$ cat src/rtl/alarm_ctrl_if.sv
// Bundle of sensor, reprogramming, timer and status signals around the alarm controller.
// Ports: ignicao/door_driver/door_pass sensors, reprogram/time_param_sel/time_value bank write,
//        expired from the timer, tmr_start/tmr_interval to the timer, alarme/desarmar/state status.
interface alarm_ctrl_if;
    logic       ignicao;
    logic       door_driver;
    logic       door_pass;
    logic       reprogram;
    logic [1:0] time_param_sel;
    logic [3:0] time_value;
    logic       expired;
    logic       tmr_start;
    logic [3:0] tmr_interval;
    logic       alarme;
    logic       desarmar;
    logic [2:0] state;

    // Environment side: drives sensors, bank writes and the timer expiry flag.
    modport master (
        output ignicao, door_driver, door_pass, reprogram, time_param_sel, time_value, expired,
        input  tmr_start, tmr_interval, alarme, desarmar, state
    );

    // Controller side.
    modport slave (
        input  ignicao, door_driver, door_pass, reprogram, time_param_sel, time_value, expired,
        output tmr_start, tmr_interval, alarme, desarmar, state
    );
endinterface

$ cat src/rtl/alarm_ctrl.sv
// Anti-theft alarm control FSM: arms/triggers/sounds/disarms and sequences the shared timer.
// Latency: inputs sampled at an edge, new state and all outputs registered on that same edge.
// Ports: clock, reset (sync, active-high), bus (alarm_ctrl_if.slave) carrying sensors, bank writes,
//        timer handshake (tmr_start/tmr_interval/expired) and status (alarme/desarmar/state).
module alarm_ctrl #(
    parameter logic [3:0] T_ARM_DELAY       = 4'd6,
    parameter logic [3:0] T_DRIVER_DELAY    = 4'd8,
    parameter logic [3:0] T_PASSENGER_DELAY = 4'd15,
    parameter logic [3:0] T_ALARM_ON        = 4'd10
) (
    input  logic        clock,
    input  logic        reset,
    alarm_ctrl_if.slave bus
);

    typedef enum logic [2:0] {
        ARMED         = 3'd0,
        TRIGGERED     = 3'd1,
        SOUND         = 3'd2,
        DISARMED      = 3'd3,
        DIS_IGN_OFF   = 3'd4,
        DIS_DOOR_OPEN = 3'd5,
        ARM_WAIT      = 3'd6
    } state_t;

    localparam logic [1:0] SEL_ARM   = 2'd0;
    localparam logic [1:0] SEL_DRV   = 2'd1;
    localparam logic [1:0] SEL_PASS  = 2'd2;
    localparam logic [1:0] SEL_ALARM = 2'd3;

    state_t     state_q;
    state_t     nxt;
    logic [3:0] param_q [4];
    logic       tmr_start_q;
    logic       blank_q;
    logic [3:0] ivl_q;
    logic       alarme_q;
    logic       desarmar_q;
    logic       start;
    logic [1:0] start_sel;
    logic       exp_ok;
    logic       any_door;

    // The timer may still be showing expiry from the previous phase for the
    // cycle of the restart pulse and the one after, so those samples are dropped.
    assign exp_ok   = bus.expired && !tmr_start_q && !blank_q;
    assign any_door = bus.door_driver || bus.door_pass;

    always_comb begin
        nxt       = state_q;
        start     = 1'b0;
        start_sel = SEL_ARM;
        case (state_q)
            ARMED: begin
                if (bus.ignicao) begin
                    nxt = DISARMED;
                end else if (bus.door_driver) begin
                    // Driver door wins when both doors open together.
                    nxt       = TRIGGERED;
                    start     = 1'b1;
                    start_sel = SEL_DRV;
                end else if (bus.door_pass) begin
                    nxt       = TRIGGERED;
                    start     = 1'b1;
                    start_sel = SEL_PASS;
                end
            end
            TRIGGERED: begin
                if (bus.ignicao) begin
                    nxt = DISARMED;
                end else if (exp_ok) begin
                    nxt       = SOUND;
                    start     = 1'b1;
                    start_sel = SEL_ALARM;
                end
            end
            SOUND: begin
                if (bus.ignicao) begin
                    nxt = DISARMED;
                end else if (exp_ok) begin
                    if (any_door) begin
                        start     = 1'b1;
                        start_sel = SEL_ALARM;
                    end else begin
                        nxt = ARMED;
                    end
                end
            end
            DISARMED: begin
                if (!bus.ignicao) nxt = DIS_IGN_OFF;
            end
            DIS_IGN_OFF: begin
                if (bus.ignicao)          nxt = DISARMED;
                else if (bus.door_driver) nxt = DIS_DOOR_OPEN;
            end
            DIS_DOOR_OPEN: begin
                if (bus.ignicao) begin
                    nxt = DISARMED;
                end else if (!bus.door_driver) begin
                    nxt       = ARM_WAIT;
                    start     = 1'b1;
                    start_sel = SEL_ARM;
                end
            end
            ARM_WAIT: begin
                // Reopening a door aborts arming without touching the timer.
                if (bus.ignicao)   nxt = DISARMED;
                else if (any_door) nxt = DIS_DOOR_OPEN;
                else if (exp_ok)   nxt = ARMED;
            end
            default: nxt = ARMED;
        endcase
    end

    always_ff @(posedge clock) begin
        if (reset) begin
            state_q     <= ARMED;
            tmr_start_q <= 1'b0;
            blank_q     <= 1'b0;
            ivl_q       <= 4'd0;
            alarme_q    <= 1'b0;
            desarmar_q  <= 1'b0;
            param_q[0]  <= T_ARM_DELAY;
            param_q[1]  <= T_DRIVER_DELAY;
            param_q[2]  <= T_PASSENGER_DELAY;
            param_q[3]  <= T_ALARM_ON;
        end else begin
            state_q     <= nxt;
            tmr_start_q <= start;
            blank_q     <= tmr_start_q;
            // A same-edge write lands after this read, so the interval uses the old value.
            if (start) ivl_q <= param_q[start_sel];
            alarme_q    <= (nxt == SOUND);
            desarmar_q  <= (nxt == DISARMED) || (nxt == DIS_IGN_OFF) ||
                           (nxt == DIS_DOOR_OPEN) || (nxt == ARM_WAIT);
            if (bus.reprogram && (bus.time_value != 4'd0))
                param_q[bus.time_param_sel] <= bus.time_value;
        end
    end

    assign bus.state        = state_q;
    assign bus.tmr_start    = tmr_start_q;
    assign bus.tmr_interval = ivl_q;
    assign bus.alarme       = alarme_q;
    assign bus.desarmar     = desarmar_q;

endmodule

$ cat src/flat_wrapper.sv
// flat-port wrapper written by rule: the top's interface ports become plain ports
module alarm_ctrl_flat 
#(
    parameter logic [3:0] T_ARM_DELAY       = 4'd6,
    parameter logic [3:0] T_DRIVER_DELAY    = 4'd8,
    parameter logic [3:0] T_PASSENGER_DELAY = 4'd15,
    parameter logic [3:0] T_ALARM_ON        = 4'd10
)
  (clock, reset, bus_ignicao, bus_door_driver, bus_door_pass, bus_reprogram, bus_time_param_sel, bus_time_value, bus_expired, bus_tmr_start, bus_tmr_interval, bus_alarme, bus_desarmar, bus_state);
  alarm_ctrl_if bus_i ();
  input  logic clock;
  input  logic reset;
  input wire logic [$bits(bus_i.ignicao)-1:0] bus_ignicao;
  input wire logic [$bits(bus_i.door_driver)-1:0] bus_door_driver;
  input wire logic [$bits(bus_i.door_pass)-1:0] bus_door_pass;
  input wire logic [$bits(bus_i.reprogram)-1:0] bus_reprogram;
  input wire logic [$bits(bus_i.time_param_sel)-1:0] bus_time_param_sel;
  input wire logic [$bits(bus_i.time_value)-1:0] bus_time_value;
  input wire logic [$bits(bus_i.expired)-1:0] bus_expired;
  output wire logic [$bits(bus_i.tmr_start)-1:0] bus_tmr_start;
  output wire logic [$bits(bus_i.tmr_interval)-1:0] bus_tmr_interval;
  output wire logic [$bits(bus_i.alarme)-1:0] bus_alarme;
  output wire logic [$bits(bus_i.desarmar)-1:0] bus_desarmar;
  output wire logic [$bits(bus_i.state)-1:0] bus_state;
  assign bus_i.ignicao = bus_ignicao;
  assign bus_i.door_driver = bus_door_driver;
  assign bus_i.door_pass = bus_door_pass;
  assign bus_i.reprogram = bus_reprogram;
  assign bus_i.time_param_sel = bus_time_param_sel;
  assign bus_i.time_value = bus_time_value;
  assign bus_i.expired = bus_expired;
  assign bus_tmr_start = bus_i.tmr_start;
  assign bus_tmr_interval = bus_i.tmr_interval;
  assign bus_alarme = bus_i.alarme;
  assign bus_desarmar = bus_i.desarmar;
  assign bus_state = bus_i.state;
  alarm_ctrl #(.T_ARM_DELAY(T_ARM_DELAY), .T_DRIVER_DELAY(T_DRIVER_DELAY), .T_PASSENGER_DELAY(T_PASSENGER_DELAY), .T_ALARM_ON(T_ALARM_ON)) u_core (.clock(clock), .reset(reset), .bus(bus_i));
endmodule
$ cat config.mk
export PLATFORM = ihp-sg13g2
export DESIGN_NAME = alarm_ctrl_flat
export DESIGN_NICKNAME = d
export VERILOG_FILES = /design/src/rtl/alarm_ctrl_if.sv /design/src/rtl/alarm_ctrl.sv /design/src/flat_wrapper.sv
export SDC_FILE = /design/constraint.sdc
export NUM_CORES = 1
export LEC_CHECK = 0
export BUFFER_PORTS_ARGS = -buffer_cell sg13g2_buf_2
export CAP_MARGIN = 20
export CORE_MARGIN = 35
export CORE_UTILIZATION = 45
export DETAILED_ROUTE_END_ITERATION = 12
export HOLD_SLACK_MARGIN = 0.03
export PLACE_DENSITY = 0.66
export SLEW_MARGIN = 20
export SYNTH_ARGS = -nofsm -noshare
export SYNTH_HDL_FRONTEND = slang
export SYNTH_SLANG_ARGS = --single-unit
$ cat constraint.sdc
create_clock -name clock -period 2.05 [get_ports clock]
set_input_delay 0.1025 -clock clock [delete_from_list [all_inputs] [get_ports clock]]
set_output_delay 0.1025 -clock clock [all_outputs]
set_load 0.01 [all_outputs]
# Word-level counts from Yosys, hierarchy flattened
# Memory sizes are Yosys's and may differ from the RTL's. A register that Yosys moved wholly into a read port is not among the register bits.
# Index checks and enable logic that the tools add are counted.
# totals
regBits	7
ram_bits	16
in_bits	13
elab_cells	74
memories	1
# mem_list
name	words	word_bits	rd	rd_ports_with_merged_regs	wr	line_no	rtl
u_core.param_q	4	4	1	1	4	alarm_ctrl.sv:33	logic [3:0] param_q [4];
# classes
n_eq_ne	11
mux	45
reduce_logical	12
# op_table
operator	count
3-bit two-way mux	16
3-bit one-hot mux with 7 select lines	1
3-bit == test (second input constant)	6
2-bit two-way mux	9
1-bit two-way mux	16
3-bit by 2-bit == test with 1-bit output (second input constant)	4
2-bit one-hot mux with 3 select lines	1
1-bit logical OR	4
4-bit two-way mux	1
1-bit one-hot mux with 4 select lines	1
4-bit nonzero test	1
4-bit OR reduction	1
3-bit by 1-bit == test with 1-bit output (second input constant)	1
1-bit logical AND	3
3-bit logical NOT	1
1-bit logical NOT	2

# Logic depth before layout (Yosys ltp)
# Gate-level depths: netlist (run 1).
# logic_depth
word_depth	11
depth_mapped	7
ltp_nobuf	5

# Least setup slack after synthesis (run 1)
# OpenSTA, ideal clock, no wires.
# synth_path
kind	flip-flop to flip-flop
from	reg u_core.state_q[0] (netlist: u_core.bus.state[0])
to	reg u_core.ivl_q[0] (netlist: u_core.bus.tmr_interval[0]) (read register of u_core.param_q)
setup_time_ns	0.128
t_arrival_ns	0.938
required_time_ns	1.922
setup_slack_ns	0.984
path_stages_with_launch	7
path_buffers	1
path_cell_list	dfrbpq_1 > nand2b_2 > o21ai_1 > a22oi_1 > buf_4 > nand3b_1 > o21ai_1
# synth_between
elab_chain_cells	2
# synth_rtl
item	line_no	rtl
from (decl)	alarm_ctrl.sv:31	state_t state_q;
from (signal assigned)	alarm_ctrl.sv:128	state_q <= nxt;
3-bit == test, or another cell as far along	alarm_ctrl.sv:53	case (state_q)
1-bit one-hot mux with 4 select lines or 2-bit one-hot mux with 3 select lines (tied branches)	alarm_ctrl.sv:53	
to (decl)	alarm_ctrl.sv:36	logic [3:0] ivl_q;
# Parallel ways exist; a longest one is shown, timed or not.
# A chain may end at the register's enable or synchronous reset.

# Worst setup path in the final report (run 1)
# layout_path
from	reg u_core.state_q[1] (netlist: u_core.bus.state[1])
to	reg u_core.ivl_q[0] (netlist: u_core.bus.tmr_interval[0]) (read register of u_core.param_q)
# The elaborated chain is that of the path after synthesis.

==> flow_metrics.tcl, run 1 <==
set metrics [dict create \
    status "finished clean" \
    hpwl_mm 4.33 \
    max_cap_violations 0 \
    max_stage_delay_ps 260 \
    mostFrequentLayoutCells "dfrbpq_1 (27), tiehi (27), buf_2 (22)" \
    antenna_found_initial 0 \
    p_sw_frac 0.177 \
    postRouteAntennaNets 0 \
    endpoint_kind "flip-flop" \
    finalClockSkew_ps 6.12 \
    hold_class "in -> reg" \
    start_util 0.468 \
    place.gp.congestion 0.524 \
    cp.arrival_ps 1470 \
    utilization 0.539 \
    die_x_um 148 \
    coreArea_sq_mm 0.00591 \
    worstPathMaxFanout 8 \
    drc 0 \
    path_clk_slew_ps 50 \
    setup_tns_ps 0 \
    ioPinCount 23 \
    grt_usage 0.0330 \
    period_needed_ps 1410 \
    power.share.sequential 0.692 \
    root_buffer "buf_4" \
    avgSynthCellArea_sq_um 17.3 \
    cts-resized-gates 0 \
    max_freq_ghz 0.711 \
    fin_hold_ws_ps 66.2 \
    htreeDepth 2 \
    power_density_mw_per_mm2 331 \
    final_nets 228 \
    finalHoldViolations 0 \
    p_switching_uw 187 \
    worstSetupPathType "reg -> reg" \
    grt_max_degree 9 \
    port_buffers 22 \
    drv_fanout 0 \
    diodes 0 \
    dr.pass1.iters 4 \
    synth_cells 160 \
    wl_metal3_mm 2.46 \
    ys_seq_area_frac 0.477 \
    cp_data_required_time_ps 2110 \
    startpoint_type "flip-flop" \
    crit_chain "buf_1 > nand2b_2 > o21ai_1 > a22oi_1 > buf_1 > nand3b_1 > o21ai_1" \
    drt_iter0_drc 88 \
    ys_types 27 \
    cts_buffers 5 \
    wl_mm 5.28 \
    grt_setup_unrepaired "no" \
    rows 20 \
    vdd_ir_drop_max_v 0.00251 \
    vias_per_cell 5.66 \
    cts_max_path_buffers 2 \
    clk_latency_ps 200 \
    cts_tree "done" \
    cts_hold_buf 0 \
    dp_cells 208 \
    critPathTopFamily "compound AO/OA/AOI/OAI gates" \
    fin_ws_ps 644 \
    dr_wl_metal4_um 49 \
    relSlewSlack 0.847 \
    setup_viol 0 \
    crit_path_top_delay_cell "o21ai_1" \
    die-area_sq_mm 0.0220 \
    grt_pass1_wl_mm 8.05 \
    ys_ff_latch 27 \
    comb_power_share 0.116 \
    drive_above_1_share 0.150 \
    wl_metal2_mm 2.77 \
    fp.dieH_um 148 \
    via_count 1211 \
    cts_sinks 27 \
    grt_overflow 0 \
    n_tap_cell 0 \
    final_cells 214 \
    area_delta_synth_final_pct 15.1 \
    p_leak_uw 0.182 \
    dpl_worst_slack_ps 683 \
    slew_viol_final 0 \
    tightest_slew_ps 383 \
    postCtsSetupBuffers 0 \
    p_int_uw 869 \
    wl_per_cell_um 24.7 \
    fin_crit_sh 0.686 \
    yosysWarnings 1 \
    p_clk_frac 0.192 \
    path_buf_inv 2 \
    grt_pass1_vias 1276 \
    syn_area_sq_mm 0.00277 \
]
path summary, 6_finish.rpt:
kind                            cells after the start                       startpoint                                 endpoint  slack [ps]
worst min-delay path                                2                      bus_ignicao           u_core.bus.state[2]$_SDFF_PP0_          70
worst max-delay path                                7   u_core.bus.state[1]$_SDFF_PP0_  u_core.bus.tmr_interval[0]$_SDFFE_PP0P_         640
worst max register to register                      7   u_core.bus.state[1]$_SDFF_PP0_  u_core.bus.tmr_interval[0]$_SDFFE_PP0P_         640
worst min register to register                      1  u_core.bus.tmr_start$_SDFF_PP0_                u_core.blank_q$_SDFF_PP0_         310
metal layers:
metal	vias to the layer above	track usage	part of all wire
Metal1	653	-	-
Metal4	0	0	0.0093
Metal5	-	0	0
Metal2	543	0.0792	0.52
Metal3	15	0.0554	0.47
cells by family after synthesis:
kind of cell | share of synthesized area
simple gates | 0.265
flops | 0.477
compound gates | 0.0923
buf+inv | 0.0576
mux | 0.105
other cells | 0.00262
sequential cells by signal, indices dropped and copies added, names as in the netlist:
signal and count:
u_core.bus.tmr_start 1, u_core.bus.alarme 1, u_core.blank_q 1, u_core.bus.tmr_interval 4
u_core.param_q 16, u_core.bus.desarmar 1, u_core.bus.state 3
power by group through the flow:
| stage | combinational (uW) | sequential, uW | clock [uW] |
|---|---|---|---|
| 6_report | 122 | 731 | 203 |
| 5_1_grt | 136 | 733 | 226 |
| 4_1_cts | 123 | 731 | 213 |
| 3_5_place_dp | 123 | 741 | 0 |
| 3_3_place_gp | 119 | 741 | 0 |
| 2_1_floorplan | 84.3 | 740 | 0 |
stage by stage:
stage | instance area [sq um] | total power [uW]
after detailed placement | 3110 | 863
after global routing | 3190 | 1090
after floorplan | 2960 | 825
final | 3190 | 1060
after global placement | 3110 | 860
after CTS | 3190 | 1070
layout make-up:
type | count | area (sq um)
inverters | 10 | 54.4
clock inverters | 1 | 5.44
clock buffers | 5 | 72.6
repair buffers | 30 | 258
multi-input cells | 114 | 1280
tie cells | 27 | 196
fillers | 341 | 2730
flip-flops and latches | 27 | 1320
Yosys cell counts:
master / number / share of area
nor3_1: 5 / 0.016
nor2_1: 9 / 0.024
a22oi_1: 2 / 0.0078
and3_1: 1 / 0.0046
o21ai_1: 11 / 0.036
and2_1: 4 / 0.013
dfrbpq_1: 27 / 0.48
inv_1: 10 / 0.020
a21oi_1: 9 / 0.029
nand3b_1: 13 / 0.060
tiehi: 1 / 0.0026
or2_2: 1 / 0.0039
buf_8: 2 / 0.017
buf_1: 4 / 0.010
nor2b_1: 6 / 0.020
nor4_1: 4 / 0.016
nand2_1: 7 / 0.018
or2_1: 10 / 0.033
or4_1: 2 / 0.010
a21o_1: 3 / 0.014
mux2_1: 16 / 0.10
a221oi_1: 1 / 0.0052
or3_1: 1 / 0.0046
buf_4: 2 / 0.010
nand2b_2: 2 / 0.010
nand2b_1: 5 / 0.016
nor4_2: 2 / 0.016
No activity file was read; power rests on OpenSTA's default activity.
==> inputs of run 2 (changes only) <==
- clock period: 2.05 -> 1.4 ns (I/O delays scaled with it)
==> run 2 against run 1 <==
Compared with the run above: global-route usage shrank 0.12 points; via count down 0.41%; core utilization increased by 0.25 points; sequential cell count is the same; power is 46% higher; clock skew about the same; fmax rose by 17%; largest power group unchanged; highest routed layer unchanged.
==> flow_metrics.tcl, run 2 (same netlist as run 1, synthesis figures left out) <==
set metrics [dict create \
    die_x_um 148 \
    finalClockSkew_ps 6.40 \
    place.gp.congestion 0.516 \
    largest_reg_flops 16 \
    rows 20 \
    grt_max_degree 9 \
    grt_overflow 0 \
    crit_chain "buf_1 > nand2b_2 > o21ai_1 > buf_1 > a21o_1 > nor2_1 > o21ai_1" \
    setup_tns_ps 0 \
    mostFrequentLayoutCells "dfrbpq_1 (27), tiehi (27), buf_2 (22)" \
    worstPathMaxFanout 7 \
    postCtsSetupBuffers 0 \
    grt_setup_unrepaired "no" \
    dr.pass1.iters 4 \
    cts_sinks 27 \
    fin_crit_sh 0.856 \
    fin_hold_ws_ps 71.4 \
    postRouteAntennaNets 0 \
    cts_hold_buf 0 \
    vdd_ir_drop_max_v 0.00197 \
    critPathTopFamily "compound AO/OA/AOI/OAI gates" \
    finalHoldViolations 0 \
    max_freq_ghz 0.834 \
    area_delta_synth_final_pct 15.7 \
    p_sw_frac 0.174 \
    crit_path_top_delay_cell "dfrbpq_1" \
    fp.dieH_um 148 \
    cp_data_required_time_ps 1460 \
    drive_above_1_share 0.148 \
    clk_latency_ps 190 \
    p_clk_frac 0.189 \
    p_leak_uw 0.184 \
    period_needed_ps 1200 \
    setup_viol 0 \
    wl_per_cell_um 23.4 \
    drv_fanout 0 \
    power_density_mw_per_mm2 481 \
    status "finished clean" \
    comb_power_share 0.117 \
    ioPinCount 23 \
    largest-register "u_core.param_q" \
    drt_iter0_drc 83 \
    tightest_slew_ps 359 \
    die-area_sq_mm 0.0220 \
    vias_per_cell 5.58 \
    htreeDepth 2 \
    relSlewSlack 0.857 \
    cts_buffers 5 \
    wl_mm 5.06 \
    startpoint_type "flip-flop" \
    via_count 1206 \
    grt_pass1_vias 1253 \
    antenna_found_initial 0 \
    port_buffers 22 \
    diodes 0 \
    power.share.sequential 0.695 \
    path_buf_inv 2 \
    dpl_worst_slack_ps 248 \
    cts_tree "done" \
    max_cap_violations 0 \
    endpoint_kind "flip-flop" \
    p_int_uw 1270 \
    hold_class "in -> reg" \
    root_buffer "buf_4" \
    cp.arrival_ps 1260 \
    grt_pass1_wl_mm 7.86 \
    cts_max_path_buffers 2 \
    final_nets 230 \
    grt_usage 0.0319 \
    max_stage_delay_ps 220 \
    n_tap_cell 0 \
    path_clk_slew_ps 50 \
    worstSetupPathType "reg -> reg" \
    p_switching_uw 268 \
    coreArea_sq_mm 0.00591 \
    slew_viol_final 0 \
    start_util 0.468 \
    hpwl_mm 4.21 \
    fin_ws_ps 201 \
    cts-resized-gates 0 \
    drc 0 \
]
run 2: cell count changes in the layout (fill, tap and decap cells not counted):
| cell | change |
|---|---|
| buf_1 | +2 |
run 2: per-stage QoR:
stage / cell area, sq um / utilization / std cells / power [uW]
6_report: 3200 / 0.542 / 216 / 1540
5_1_grt: 3200 / 0.542 / 216 / 1600
4_1_cts: 3200 / 0.542 / 216 / 1560
3_5_place_dp: 3130 / 0.529 / 210 / 1260
3_3_place_gp: 3130 / 0.529 / 210 / 1260
2_1_floorplan: 2960 / - / 186 / 1210
run 2: worst paths after layout:
path / end / from / slack, ps / depth (start not counted)
min: u_core.param_q[1][2]$_SDFFCE_PN0P_ / bus_time_value[2] / 70 / 3
max reg2reg: u_core.bus.tmr_interval[0]$_SDFFE_PP0P_ / u_core.bus.state[1]$_SDFF_PP0_ / 200 / 7
min reg2reg: u_core.blank_q$_SDFF_PP0_ / u_core.bus.tmr_start$_SDFF_PP0_ / 290 / 1
max: u_core.bus.tmr_interval[0]$_SDFFE_PP0P_ / u_core.bus.state[1]$_SDFF_PP0_ / 200 / 7
run 2: worst register-to-register path, stage delays in order, from the launching register on:
cell and delay [ps]:
dfrbpq_1 220, buf_1 170, nand2b_2 80, o21ai_1 130
buf_1 150, a21o_1 170, nor2_1 60, o21ai_1 90
run 2: power groups by stage:
stage | clock, uW | sequential (uW) | combinational (uW)
floorplan | 0 | 1080 | 123
global placement | 0 | 1080 | 178
detailed placement | 0 | 1080 | 180
CTS | 304 | 1070 | 181
global route | 326 | 1070 | 200
finish | 291 | 1070 | 180
run 2: layer usage:
metal,part of all wire,global-route usage,up-vias,routed length (um)
Metal3,0.46,0.0546,21,2340
Metal4,0.021,0,0,106
Metal2,0.52,0.0749,529,2610
Metal1,-,-,656,-
Metal5,0,0,-,0
run 2: final cells by class:
class                           instances  area (sq um)
Inverter                               10          54.4
Fill cell                             334          2710
Timing Repair Buffer                   32           272
Multi-Input combinational cell        114          1280
Clock inverter                          1          5.44
Tie cell                               27           196
Sequential cell                        27          1320
Clock buffer                            5          72.6
==> inputs of run 3 (changes only) <==
- MAX_ROUTING_LAYER: unset -> Metal4
- SKIP_LAST_GASP: unset -> 1
==> run 3 against run 2 <==
Compared with the run above: via count grew 0.91%; combinational power hardly changed; first-iteration DRC count increased by 12%; non-clock buffer count stayed put; sequential share of layout area stayed put; critical endpoint unchanged.
==> flow_metrics.tcl, run 3 (same netlist as run 1, synthesis figures left out) <==
set metrics [dict create \
    finalClockSkew_ps 6.52 \
    utilization 0.542 \
    wl_mm 5.05 \
    endpoint_kind "flip-flop" \
    finalHoldViolations 0 \
    worstSetupPathType "reg -> reg" \
    r2r-end "u_core.bus.tmr_interval[0]$_SDFFE_PP0P_" \
    drive_above_1_share 0.148 \
    cts_sinks 27 \
    fin_hold_ws_ps 71.5 \
    grt_setup_unrepaired "no" \
    dr.pass1.iters 4 \
    tightest_slew_ps 361 \
    cp_data_required_time_ps 1460 \
    path_clk_slew_ps 50 \
    drt_iter0_drc 93 \
    die-area_sq_mm 0.0220 \
    cp.arrival_ps 1260 \
    cts-resized-gates 0 \
    grt_overflow 0 \
    power_density_mw_per_mm2 481 \
    grt_max_degree 9 \
    cts_hold_buf 0 \
    cts_buffers 5 \
    vias_per_cell 5.63 \
    diodes 0 \
    die_x_um 148 \
    p_leak_uw 0.184 \
    drv_fanout 0 \
    postCtsSetupBuffers 0 \
    largest-register "u_core.param_q" \
    fin_crit_sh 0.858 \
    rrSetupSlack_ps 200 \
    drc 0 \
    rows 20 \
    seqCellArea_sq_mm 0.00132 \
    relSlewSlack 0.856 \
    hold_class "in -> reg" \
    grt_usage 0.0441 \
    hpwl_mm 4.21 \
    cts_tree "done" \
    postRouteAntennaNets 0 \
    root_buffer "buf_4" \
    largest_reg_flops 16 \
    wl_per_cell_um 23.4 \
    worst-r2r-cell-count 7 \
    ioPinCount 23 \
    via_count 1217 \
    dr_wl_metal4_um 128 \
    place.gp.congestion 0.638 \
    htreeDepth 2 \
    wl_metal3_mm 2.34 \
    antenna_found_initial 0 \
    worstPathMaxFanout 7 \
    slew_viol_final 0 \
    period_needed_ps 1200 \
    max_cap_violations 0 \
    vdd_ir_drop_max_v 0.00197 \
    wl_metal2_mm 2.59 \
    final_nets 230 \
    endpoint "u_core.bus.tmr_interval[0]$_SDFFE_PP0P_" \
    fp.dieH_um 148 \
    crit_path_start "u_core.bus.state[1]$_SDFF_PP0_" \
    coreArea_sq_mm 0.00591 \
    max_freq_ghz 0.832 \
    clk_latency_ps 200 \
    reg2reg_from "u_core.bus.state[1]$_SDFF_PP0_" \
    mostFrequentLayoutCells "dfrbpq_1 (27), tiehi (27), buf_2 (22)" \
    area_delta_synth_final_pct 15.7 \
    n_tap_cell 0 \
    startpoint_type "flip-flop" \
    port_buffers 22 \
    start_util 0.468 \
    grt_pass1_wl_mm 7.87 \
    final.fill_count 334 \
    multi_input_area_sq_mm 0.00128 \
    setup_tns_ps 0 \
    setup_viol 0 \
    cts_max_path_buffers 2 \
    status "finished clean" \
    grt_pass1_vias 1263 \
]
[run 3: worst min-delay path by stage]
stage | start | to | cells after the start
after floorplan | bus_time_value[0] | u_core.param_q[1][0]$_SDFFCE_PN0P_ | 2
after global placement | bus_time_value[2] | u_core.param_q[1][2]$_SDFFCE_PN0P_ | 3
after detailed placement | bus_time_value[2] | u_core.param_q[1][2]$_SDFFCE_PN0P_ | 3
after CTS | bus_time_value[2] | u_core.param_q[1][2]$_SDFFCE_PN0P_ | 3
after global routing | bus_time_value[2] | u_core.param_q[1][2]$_SDFFCE_PN0P_ | 3
final | bus_time_value[2] | u_core.param_q[1][2]$_SDFFCE_PN0P_ | 3
[run 3: where the power goes]
| part | switching (uW) | total, uW | internal, uW |
|---|---|---|---|
| Clock | 156 | 290 | 134 |
| Sequential | 16.0 | 1070 | 1060 |
| Combinational | 95.9 | 180 | 84.6 |
[run 3: cell type report]
type | count | share of cell area
Inverter | 10 | 0.0170
Tie cell | 27 | 0.0612
Timing Repair Buffer | 32 | 0.0849
Sequential cell | 27 | 0.413
Clock buffer | 5 | 0.0227
Multi-Input combinational cell | 114 | 0.400
Clock inverter | 1 | 0.00170
[run 3: metal layers]
layer / track usage / part of all wire
Metal2: 0.0749 / 0.51
Metal3: 0.0546 / 0.46
Metal4: 0 / 0.025
Metal5: - / 0
[run 3: worst max-delay path, stage by stage (launching register included)]
cell and delay [ps]:
dfrbpq_1 220, buf_1 170, nand2b_2 80, o21ai_1 120, buf_1 150, a21o_1 170, nor2_1 60, o21ai_1 90
[run 3: through the flow]
stage / instances / power, uW / worst slack, ps / cell area, sq um
3_5_place_dp: 210 / 1260 / 248 / 3130
6_report: 216 / 1540 / 199 / 3200
5_1_grt: 216 / 1600 / 109 / 3200
4_1_cts: 216 / 1560 / 207 / 3200
3_3_place_gp: 210 / 1260 / 242 / 3130
2_1_floorplan: 186 / 1210 / 334 / 2960
